**config.mk**
```make
export PLATFORM = asap7
export DESIGN_NAME = mux_n1_reg_flat
export DESIGN_NICKNAME = d
export VERILOG_FILES = /design/src/rtl/mux_n1_reg_pkg.sv /design/src/rtl/mux_n1_reg_if.sv /design/src/rtl/mux_n1_reg_rr_pick.sv /design/src/rtl/mux_n1_reg.sv /design/src/flat_wrapper.sv
export SDC_FILE = /design/constraint.sdc
export NUM_CORES = 1
export LEC_CHECK = 0
export ABC_CLOCK_PERIOD_IN_PS = 155
export BUFFER_PORTS_ARGS = -buffer_cell BUFx4_ASAP7_75t_R
export CAP_MARGIN = 10
export CORE_MARGIN = 2
export CORE_UTILIZATION = 41
export CORNER = BC
export CTS_CLUSTER_DIAMETER = 8
export DETAILED_ROUTE_END_ITERATION = 10
export GPL_ROUTABILITY_DRIVEN = 0
export HOLD_SLACK_MARGIN = 10.0
export PLACE_DENSITY = 0.77
export SYNTH_ARGS = -nofsm -noshare
export SYNTH_HDL_FRONTEND = slang
export SYNTH_SLANG_ARGS = --single-unit
```
**constraint.sdc**
```tcl
# times in ps, capacitances in fF
create_clock -name clk -period 155 [get_ports clk]
set_clock_uncertainty 5 [all_clocks]
set_input_delay 31 -clock clk [delete_from_list [all_inputs] [get_ports clk]]
set_output_delay 31 -clock clk [all_outputs]
set_load 3 [all_outputs]
```
**src/rtl/mux_n1_reg_pkg.sv**
```systemverilog
// Shared constants for the registered N:1 mux family: mode encodings and default sizes.
// The round-robin feature is enabled elsewhere by defining MUX_RR_EN.
package mux_pkg;

  localparam logic MUX_MODE_FIXED = 1'b0;
  localparam logic MUX_MODE_RR    = 1'b1;

  localparam int MUX_W_DEFAULT  = 8;
  localparam int MUX_CH_DEFAULT = 4;

  // Grant/select width; never narrower than one bit.
  function automatic int mux_sel_width(input int ch);
    return (ch > 1) ? $clog2(ch) : 1;
  endfunction

endpackage

```
**src/rtl/mux_n1_reg_if.sv**
```systemverilog
// Producer/consumer bundle of the registered N:1 mux; rr_mode exists only with MUX_RR_EN.
// slave = the mux itself, master = the environment driving channels and consuming output.
interface mux_n1_reg_if #(
  parameter int W  = mux_pkg::MUX_W_DEFAULT,
  parameter int CH = mux_pkg::MUX_CH_DEFAULT
);
  import mux_pkg::*;

  localparam int SW = mux_sel_width(CH);

  logic [CH*W-1:0] mux_in;
  logic [CH-1:0]   mux_in_valid;
  logic [CH-1:0]   mux_in_ready;
  logic [SW-1:0]   sel;
`ifdef MUX_RR_EN
  logic            rr_mode;
`endif
  logic [W-1:0]    mux_out;
  logic            mux_out_valid;
  logic            mux_out_ready;
  logic [SW-1:0]   grant;

`ifdef MUX_RR_EN
  modport slave (
    input  mux_in, mux_in_valid, sel, rr_mode, mux_out_ready,
    output mux_in_ready, mux_out, mux_out_valid, grant
  );
  modport master (
    output mux_in, mux_in_valid, sel, rr_mode, mux_out_ready,
    input  mux_in_ready, mux_out, mux_out_valid, grant
  );
`else
  modport slave (
    input  mux_in, mux_in_valid, sel, mux_out_ready,
    output mux_in_ready, mux_out, mux_out_valid, grant
  );
  modport master (
    output mux_in, mux_in_valid, sel, mux_out_ready,
    input  mux_in_ready, mux_out, mux_out_valid, grant
  );
`endif

endinterface

```
**src/rtl/mux_n1_reg_rr_pick.sv**
```systemverilog
// Combinational wrap-around priority scan: first valid channel at or above ptr_i, else lowest.
// Compiled in only when MUX_RR_EN is defined.
`ifdef MUX_RR_EN
module mux_rr_pick #(
  parameter int CH = 4,
  parameter int SW = 2
) (
  input  logic [CH-1:0] valid_i,
  input  logic [SW-1:0] ptr_i,
  output logic          found_o,
  output logic [SW-1:0] idx_o
);

  logic [CH-1:0] upper_mask;
  logic [CH-1:0] upper_valid;

  generate
    for (genvar gi = 0; gi < CH; gi++) begin : g_mask
      assign upper_mask[gi] = (SW'(gi) >= ptr_i);
    end
  endgenerate

  assign upper_valid = valid_i & upper_mask;

  // Lowest channel overall is the wrap fallback; any hit at/above ptr overrides it.
  always_comb begin
    found_o = |valid_i;
    idx_o   = '0;
    for (int i = CH - 1; i >= 0; i--) begin
      if (valid_i[i]) idx_o = SW'(i);
    end
    for (int i = CH - 1; i >= 0; i--) begin
      if (upper_valid[i]) idx_o = SW'(i);
    end
  end

endmodule
`endif

```
**src/rtl/mux_n1_reg.sv**
```systemverilog
// Registered N:1 multiplexer with per-channel valid/ready and a one-deep output register.
// Define MUX_RR_EN to add the rr_mode input, the round-robin pointer and picker.
module mux_n1_reg
  import mux_pkg::*;
#(
  parameter int W  = MUX_W_DEFAULT,
  parameter int CH = MUX_CH_DEFAULT
) (
  input  logic        clk,
  input  logic        rst,
  mux_n1_reg_if.slave bus
);

  localparam int SW = mux_sel_width(CH);

  logic [W-1:0]  out_q, out_d;
  logic          valid_q, valid_d;
  logic [SW-1:0] grant_q, grant_d;

  logic          load;
  logic [CH-1:0] ready_fixed;
  logic [CH-1:0] ready_all;
  logic [CH-1:0] take;
  logic          xfer;
  logic [SW-1:0] xfer_idx;
  logic [W-1:0]  xfer_data;

  assign load = !valid_q || bus.mux_out_ready;

  // An out-of-range sel never matches any channel index, so all ready bits stay low.
  generate
    for (genvar gi = 0; gi < CH; gi++) begin : g_fixed
      assign ready_fixed[gi] = load && (bus.sel == SW'(gi));
    end
  endgenerate

`ifdef MUX_RR_EN
  logic [SW-1:0] ptr_q, ptr_d;
  logic          rr_sel;
  logic          rr_found;
  logic [SW-1:0] rr_idx;
  logic [CH-1:0] ready_rr;

  assign rr_sel = (bus.rr_mode == MUX_MODE_RR);

  mux_rr_pick #(
    .CH (CH),
    .SW (SW)
  ) u_pick (
    .valid_i (bus.mux_in_valid),
    .ptr_i   (ptr_q),
    .found_o (rr_found),
    .idx_o   (rr_idx)
  );

  generate
    for (genvar gi = 0; gi < CH; gi++) begin : g_rr
      assign ready_rr[gi] = load && rr_found && (rr_idx == SW'(gi));
    end
  endgenerate

  assign ready_all = rr_sel ? ready_rr : ready_fixed;
  assign xfer_idx  = rr_sel ? rr_idx : bus.sel;

  // Pointer moves past the winner only on round-robin transfers.
  always_comb begin
    ptr_d = ptr_q;
    if (rr_sel && xfer) begin
      ptr_d = (xfer_idx == SW'(CH - 1)) ? '0 : xfer_idx + 1'b1;
    end
  end

  always_ff @(posedge clk or posedge rst) begin
    if (rst) begin
      ptr_q <= '0;
    end else begin
      ptr_q <= ptr_d;
    end
  end
`else
  assign ready_all = ready_fixed;
  assign xfer_idx  = bus.sel;
`endif

  assign take = ready_all & bus.mux_in_valid;
  assign xfer = |take;

  // take is at most one-hot, so an AND-OR select needs no range check on the index.
  always_comb begin
    xfer_data = '0;
    for (int i = 0; i < CH; i++) begin
      if (take[i]) xfer_data = xfer_data | bus.mux_in[i*W +: W];
    end
  end

  always_comb begin
    out_d   = out_q;
    valid_d = valid_q;
    grant_d = grant_q;
    if (xfer) begin
      out_d   = xfer_data;
      grant_d = xfer_idx;
      valid_d = 1'b1;
    end else if (load) begin
      valid_d = 1'b0;
    end
  end

  always_ff @(posedge clk or posedge rst) begin
    if (rst) begin
      out_q   <= '0;
      valid_q <= 1'b0;
      grant_q <= '0;
    end else begin
      out_q   <= out_d;
      valid_q <= valid_d;
      grant_q <= grant_d;
    end
  end

  assign bus.mux_in_ready  = ready_all;
  assign bus.mux_out       = out_q;
  assign bus.mux_out_valid = valid_q;
  assign bus.grant         = grant_q;

  a_ready_onehot : assert property (@(posedge clk) disable iff (rst) $onehot0(ready_all));

  a_out_stable : assert property (@(posedge clk) disable iff (rst)
    (valid_q && !bus.mux_out_ready) |=> ($stable(out_q) && $stable(grant_q)));

endmodule

```
**src/flat_wrapper.sv**
```systemverilog
// flat-port wrapper written by rule: the top's interface ports become plain ports
module mux_n1_reg_flat import mux_pkg::*;
#(
  parameter int W  = MUX_W_DEFAULT,
  parameter int CH = MUX_CH_DEFAULT
)
  (clk, rst, bus_mux_in, bus_mux_in_valid, bus_sel, bus_mux_out_ready, bus_mux_in_ready, bus_mux_out, bus_mux_out_valid, bus_grant);
  mux_n1_reg_if #(.W(W), .CH(CH)) bus_i ();
  input  logic clk;
  input  logic rst;
  input wire logic [$bits(bus_i.mux_in)-1:0] bus_mux_in;
  input wire logic [$bits(bus_i.mux_in_valid)-1:0] bus_mux_in_valid;
  input wire logic [$bits(bus_i.sel)-1:0] bus_sel;
  input wire logic [$bits(bus_i.mux_out_ready)-1:0] bus_mux_out_ready;
  output wire logic [$bits(bus_i.mux_in_ready)-1:0] bus_mux_in_ready;
  output wire logic [$bits(bus_i.mux_out)-1:0] bus_mux_out;
  output wire logic [$bits(bus_i.mux_out_valid)-1:0] bus_mux_out_valid;
  output wire logic [$bits(bus_i.grant)-1:0] bus_grant;
  assign bus_i.mux_in = bus_mux_in;
  assign bus_i.mux_in_valid = bus_mux_in_valid;
  assign bus_i.sel = bus_sel;
  assign bus_i.mux_out_ready = bus_mux_out_ready;
  assign bus_mux_in_ready = bus_i.mux_in_ready;
  assign bus_mux_out = bus_i.mux_out;
  assign bus_mux_out_valid = bus_i.mux_out_valid;
  assign bus_grant = bus_i.grant;
  mux_n1_reg #(.W(W), .CH(CH)) u_core (.clk(clk), .rst(rst), .bus(bus_i));
endmodule
```
Yosys cells after proc, flatten, opt, wreduce, memory -nomap -nowiden
Cells that the tools add are included.
{ "op_classes": {"add_sub_neg": 0, "multipliers": 0, "div_mod_pow": 0, "order_cmp": 0, "n_eq_ne": 3, "shifts": 0, "muxes": 6, "n_bitwise": 4, "reduce_logical": 9} }
{ "op_table": {"columns": ["cell", "count"], "rows": [
  ["$mux 8", 4],
  ["$or 8x8->8", 3],
  ["$and 4x4->4", 1],
  ["$eq 2x2->1 const B", 2],
  ["$logic_and 1x1->1", 4],
  ["$reduce_or 4->1", 1],
  ["$eq 2x1->1 const B", 1],
  ["$logic_not 2->1", 1],
  ["$mux 1", 2],
  ["$reduce_bool 2->1", 1],
  ["$logic_not 1->1", 1],
  ["$logic_or 1x1->1", 1]
]} }
{ "word_totals": {"ff_bits": 11, "latch_bits": 0, "ramBits": 0, "rom_bits": 0, "inputBits": 41, "output_inout_bits": 15, "elab_cells": 25, "memories": 0} }

Longest topological paths before layout
{ "depth": {"word_depth": 11, "depth_mapped": 6, "ltp_nobuf": 4} }

Worst setup path before layout
No wires, ideal clock.
{ "synth_timing": {"path_type": "reg2reg", "startpoint": "register u_core.valid_q, in the netlist u_core.bus.mux_out_valid", "endpoint": "register u_core.out_q[0], in the netlist u_core.bus.mux_out[0]", "setup_time_ps": 14.6, "arrival_ps": 145.4, "required_time_ps": 135.4, "path_slack_ps": -10.0, "path_stages_with_launch": 6, "path_buffers": 1, "synth_period_minus_slack_ps": 165.0, "path_cell_list": "DFFASRHQNx1 OR2x6 OA211x2 AOI21x1 BUFx6f OA21x2"} }
{ "synth_via": {"elab_chain_len": 11, "elab_cells_between_ends": 15, "cone_classes": "mux: 4; bitwise: 4; reduce/logical: 7"} }
{ "synth_rtl": {"columns": ["item", "line", "text"], "rows": [
  ["from (decl)", "mux_n1_reg.sv:17", "logic valid_q, valid_d;"],
  ["from (signal assigned)", "mux_n1_reg.sv:116", "valid_q <= valid_d;"],
  ["$logic_not 1->1 (*)", "mux_n1_reg.sv:28", "assign load = !valid_q || bus.mux_out_ready;"],
  ["$logic_or 1x1->1 (*)", "mux_n1_reg.sv:28", null],
  ["$logic_and 1x1->1", "mux_n1_reg.sv:33", "assign ready_fixed[gi] = load && (bus.sel == SW'(gi));"],
  ["$and 4x4->4 (*)", "mux_n1_reg.sv:85", "assign take = ready_all & bus.mux_in_valid;"],
  ["$mux 8", "mux_n1_reg.sv:92", "if (take[i]) xfer_data = xfer_data | bus.mux_in[i*W +: W];"],
  ["$or 8x8->8", "mux_n1_reg.sv:92", null],
  ["$mux 8", "mux_n1_reg.sv:92", null],
  ["$or 8x8->8", "mux_n1_reg.sv:92", null],
  ["$mux 8", "mux_n1_reg.sv:92", null],
  ["$or 8x8->8", "mux_n1_reg.sv:92", null],
  ["$mux 8", "mux_n1_reg.sv:92", null],
  ["to (signal assigned)", "mux_n1_reg.sv:115", "out_q <= out_d;"],
  ["to (decl)", "mux_n1_reg.sv:16", "logic [W-1:0] out_q, out_d;"]
]} }
Every way passes the cells marked *; elsewhere a longest branch is shown, timed or not.
A chain may end at the register's enable or synchronous reset.

Worst setup path in the final report
{ "layout_timing": {"startpoint": "register u_core.valid_q, in the netlist u_core.bus.mux_out_valid", "endpoint": "output bus_mux_in_ready[1]"} }
{ "layout_via": {"elab_chain_len": 3} }
{ "layout_rtl": {"columns": ["item", "line", "text"], "rows": [
  ["$logic_not 1->1", "mux_n1_reg.sv:28", null],
  ["$logic_or 1x1->1", "mux_n1_reg.sv:28", null],
  ["$logic_and 1x1->1", "mux_n1_reg.sv:33", null],
  ["to (decl)", "flat_wrapper.sv:15", "output wire logic [$bits(bus_i.mux_in_ready)-1:0] bus_mux_in_ready;"]
]} }
No other way between the ends.

==> impl_metrics.json <==
{
  "report.final.setup_viol": 15,
  "fin_ws_ps": -25.6,
  "drcViolationCount": 0,
  "post-dp-hpwl_um": 358,
  "wl_m4_um": 93,
  "grt_pass1_wl_um": 620,
  "io_pins": 56,
  "drive_gt1_share_pct": 62.8,
  "p_leak_nw": 12.2,
  "cp_max_fo": 4,
  "cap_viol_max_count": 0,
  "fin_util_pct": 73.8,
  "clkTransAtPathRegs_ps": 14,
  "wl_m2_um": 138,
  "synth_top_area_cell": "DFFASRHQNx1",
  "ys_types": 22,
  "syn-mean-instance-area_um2": 0.148,
  "worst_setup_path_end_kind": "primary output",
  "port_buffers": 55,
  "fmax_mhz": 5540,
  "overflow": 0,
  "dieArea_um2": 93.4,
  "synthTopCellsByArea": "DFFASRHQNx1, AO211x2, AO32x1",
  "wl_um": 395,
  "clk_path_buf_depth": 2,
  "wl_m3_um": 148,
  "synth_flop_cell": "DFFASRHQNx1",
  "r2r_end": "u_core.bus.mux_out[3]",
  "chipHeight_um": 9.66,
  "drtIter0Drc": 18,
  "grt_pass1_vias": 1190,
  "p_sw_share_pct": 32.0,
  "crit_type": "flop to primary output",
  "synth_common_cells": "INVx1, DFFASRHQNx1, AND3x1",
  "clock_latency_ps": 29,
  "power.density_mw_per_mm2": 21900,
  "clockRootBuffer": "BUFx2",
  "numCtsBuffers": 3,
  "wl_per_cell_um": 1.86,
  "yosysMostFrequentCell": "INVx1",
  "hp-class": "input pin to async pin",
  "status": "finished, violations left",
  "area_growth_pct": 68.6,
  "relSlewSlack_pct": 80.2,
  "yosysTopAreaCellShare_pct": 31.7,
  "track_usage_pct": 5.28,
  "worst_pin_slew_ps": 63.4,
  "rows": 20,
  "violations": "setup timing",
  "cp.required_ps": 119,
  "via_count": 1222,
  "ff2ff_path_depth": 6,
  "internal_power_w": 0.000331,
  "p_sw_w": 0.000156,
  "power.share.clock_pct": 14.1,
  "yosys_warnings": 1,
  "synthCells": 89,
  "startpoint_type": "flop",
  "syn_area_um2": 13.2,
  "worst_ep_arrival_time_ps": 145,
  "cts.sinks": 11,
  "rsz0062_at_grt": "yes",
  "start_util_pct": 43.8,
  "drtPass1Iterations": 2,
  "ir_drop_uv": 12200,
  "async_reset_ff_share_pct": 100,
  "slew_violations": 0,
  "fin_nets": 214,
  "top_layer_used": "M5",
  "period_share_pct": 117,
  "ctsHtreeMaxLevel": 1,
  "rr_startpoint": "u_core.bus.mux_out_valid",
  "drtAntennaViolNets": 0,
  "r2r_slack_ps": -20,
  "ys_seq_area_share_pct": 31.7,
  "core_area_um2": 30.0,
  "viasPerCell": 5.76,
  "hold_viol": 0,
  "ys_seq_elements": 11,
  "p_seq_share_pct": 28.1,
  "combPwrFrac_pct": 57.8,
  "n_antenna_cell": 0,
  "preCtsSetupSlack_ps": -14.1,
  "ctsHoldBuffers": 0,
  "post-route-min-period_ps": 181,
  "grt_max_degree": 12,
  "cts_tree": "done",
  "fp.dieW_um": 9.66
}
## kinds of logic after synthesis
logic type / after synthesis / share of synthesized area (%)
AND/OR/NAND/NOR: 16 / 12.6
flip-flops: 11 / 31.7
buffers and inverters: 21 / 10.9
AO/OA/AOI/OAI: 40 / 44.5
other: 1 / 0.333
## how the worst max path moves through the flow
stage	depth (start not counted)	slack, ps	end	from
finish	4	-26	bus_mux_in_ready[1]	u_core.bus.mux_out_valid
global route	4	-29	bus_mux_in_ready[1]	u_core.bus.mux_out_valid
CTS	4	-24	bus_mux_in_ready[1]	u_core.bus.mux_out_valid
detailed placement	6	-14	u_core.bus.mux_out[3]	bus_mux_out_ready
global placement	6	-13	u_core.bus.mux_out[3]	bus_mux_out_ready
floorplan	5	-9	u_core.bus.grant[0]	u_core.bus.mux_out_valid
## flip-flops by register name (all words and copies together), names as in the netlist
name and cells:
u_core.bus.grant 2, u_core.bus.mux_out_valid 1, u_core.bus.mux_out 8
## worst max-delay path, stage by stage (launching register included)
cell and delay (ps):
DFFASRHQNx1 47, OR2x6 21, BUFx6f 12, AND3x1 18, BUFx4f 15
## layer usage
metal  track usage (%)  vias up
M1                   -      495
M2                9.72      615
M3                8.45      100
M4                6.44       12
M5                1.90        0
M6                   0        0
M7                   0        -
## cell usage in the layout (no fill, tap or decap), types with 2 or more instances in the layout
cell type / count
BUFx2: 4
TIEHIx1: 11
AND3x1: 10
OA211x2: 2
BUFx3: 14
BUFx4f: 5
BUFx4: 50
INVx1: 13
AO32x1: 9
AO211x2: 9
DFFASRHQNx1: 11
OA21x2: 9
AO221x1: 7
BUFx6f: 7
## stage by stage
step / power (W) / setup TNS (ps) / area (um2) / hold slack, ps / cells
2_1_floorplan: 0.000298 / -85.8 / 13.6 / 25.6 / 99
3_3_place_gp: 0.000408 / -129 / 21.2 / 44.7 / 203
3_5_place_dp: 0.000411 / -139 / 21.2 / 45.1 / 203
4_1_cts: 0.000486 / -257 / 22.0 / 14.8 / 210
5_1_grt: 0.000502 / -338 / 22.2 / 15.4 / 212
6_report: 0.000487 / -288 / 22.2 / 14.2 / 212
## power groups by stage
| stage | logic [W] | registers (W) | clock network (W) |
|---|---|---|---|
| 2_1_floorplan | 0.000160 | 0.000138 | 0 |
| 3_3_place_gp | 0.000269 | 0.000139 | 0 |
| 5_1_grt | 0.000293 | 0.000138 | 0.0000714 |
| 3_5_place_dp | 0.000272 | 0.000139 | 0 |
| 6_report | 0.000281 | 0.000137 | 0.0000685 |
| 4_1_cts | 0.000280 | 0.000137 | 0.0000686 |
## cell type report
type,count,area (um2)
repair buffers,76,7.93
fillers,159,7.86
multi-input cells,56,7.51
flip-flops and latches,11,4.17
well taps,40,1.17
inverters,14,0.627
tie cells,11,0.481
clock buffers,4,0.292
## timing repair
item | 4_1_cts | 5_1_grt
resized for setup | 10 | 2
pin swaps | 6 | 1
setup endpoints to repair | 14 | 16
setup buffers | 3 | 2
Power figures use the tool's default switching activity.
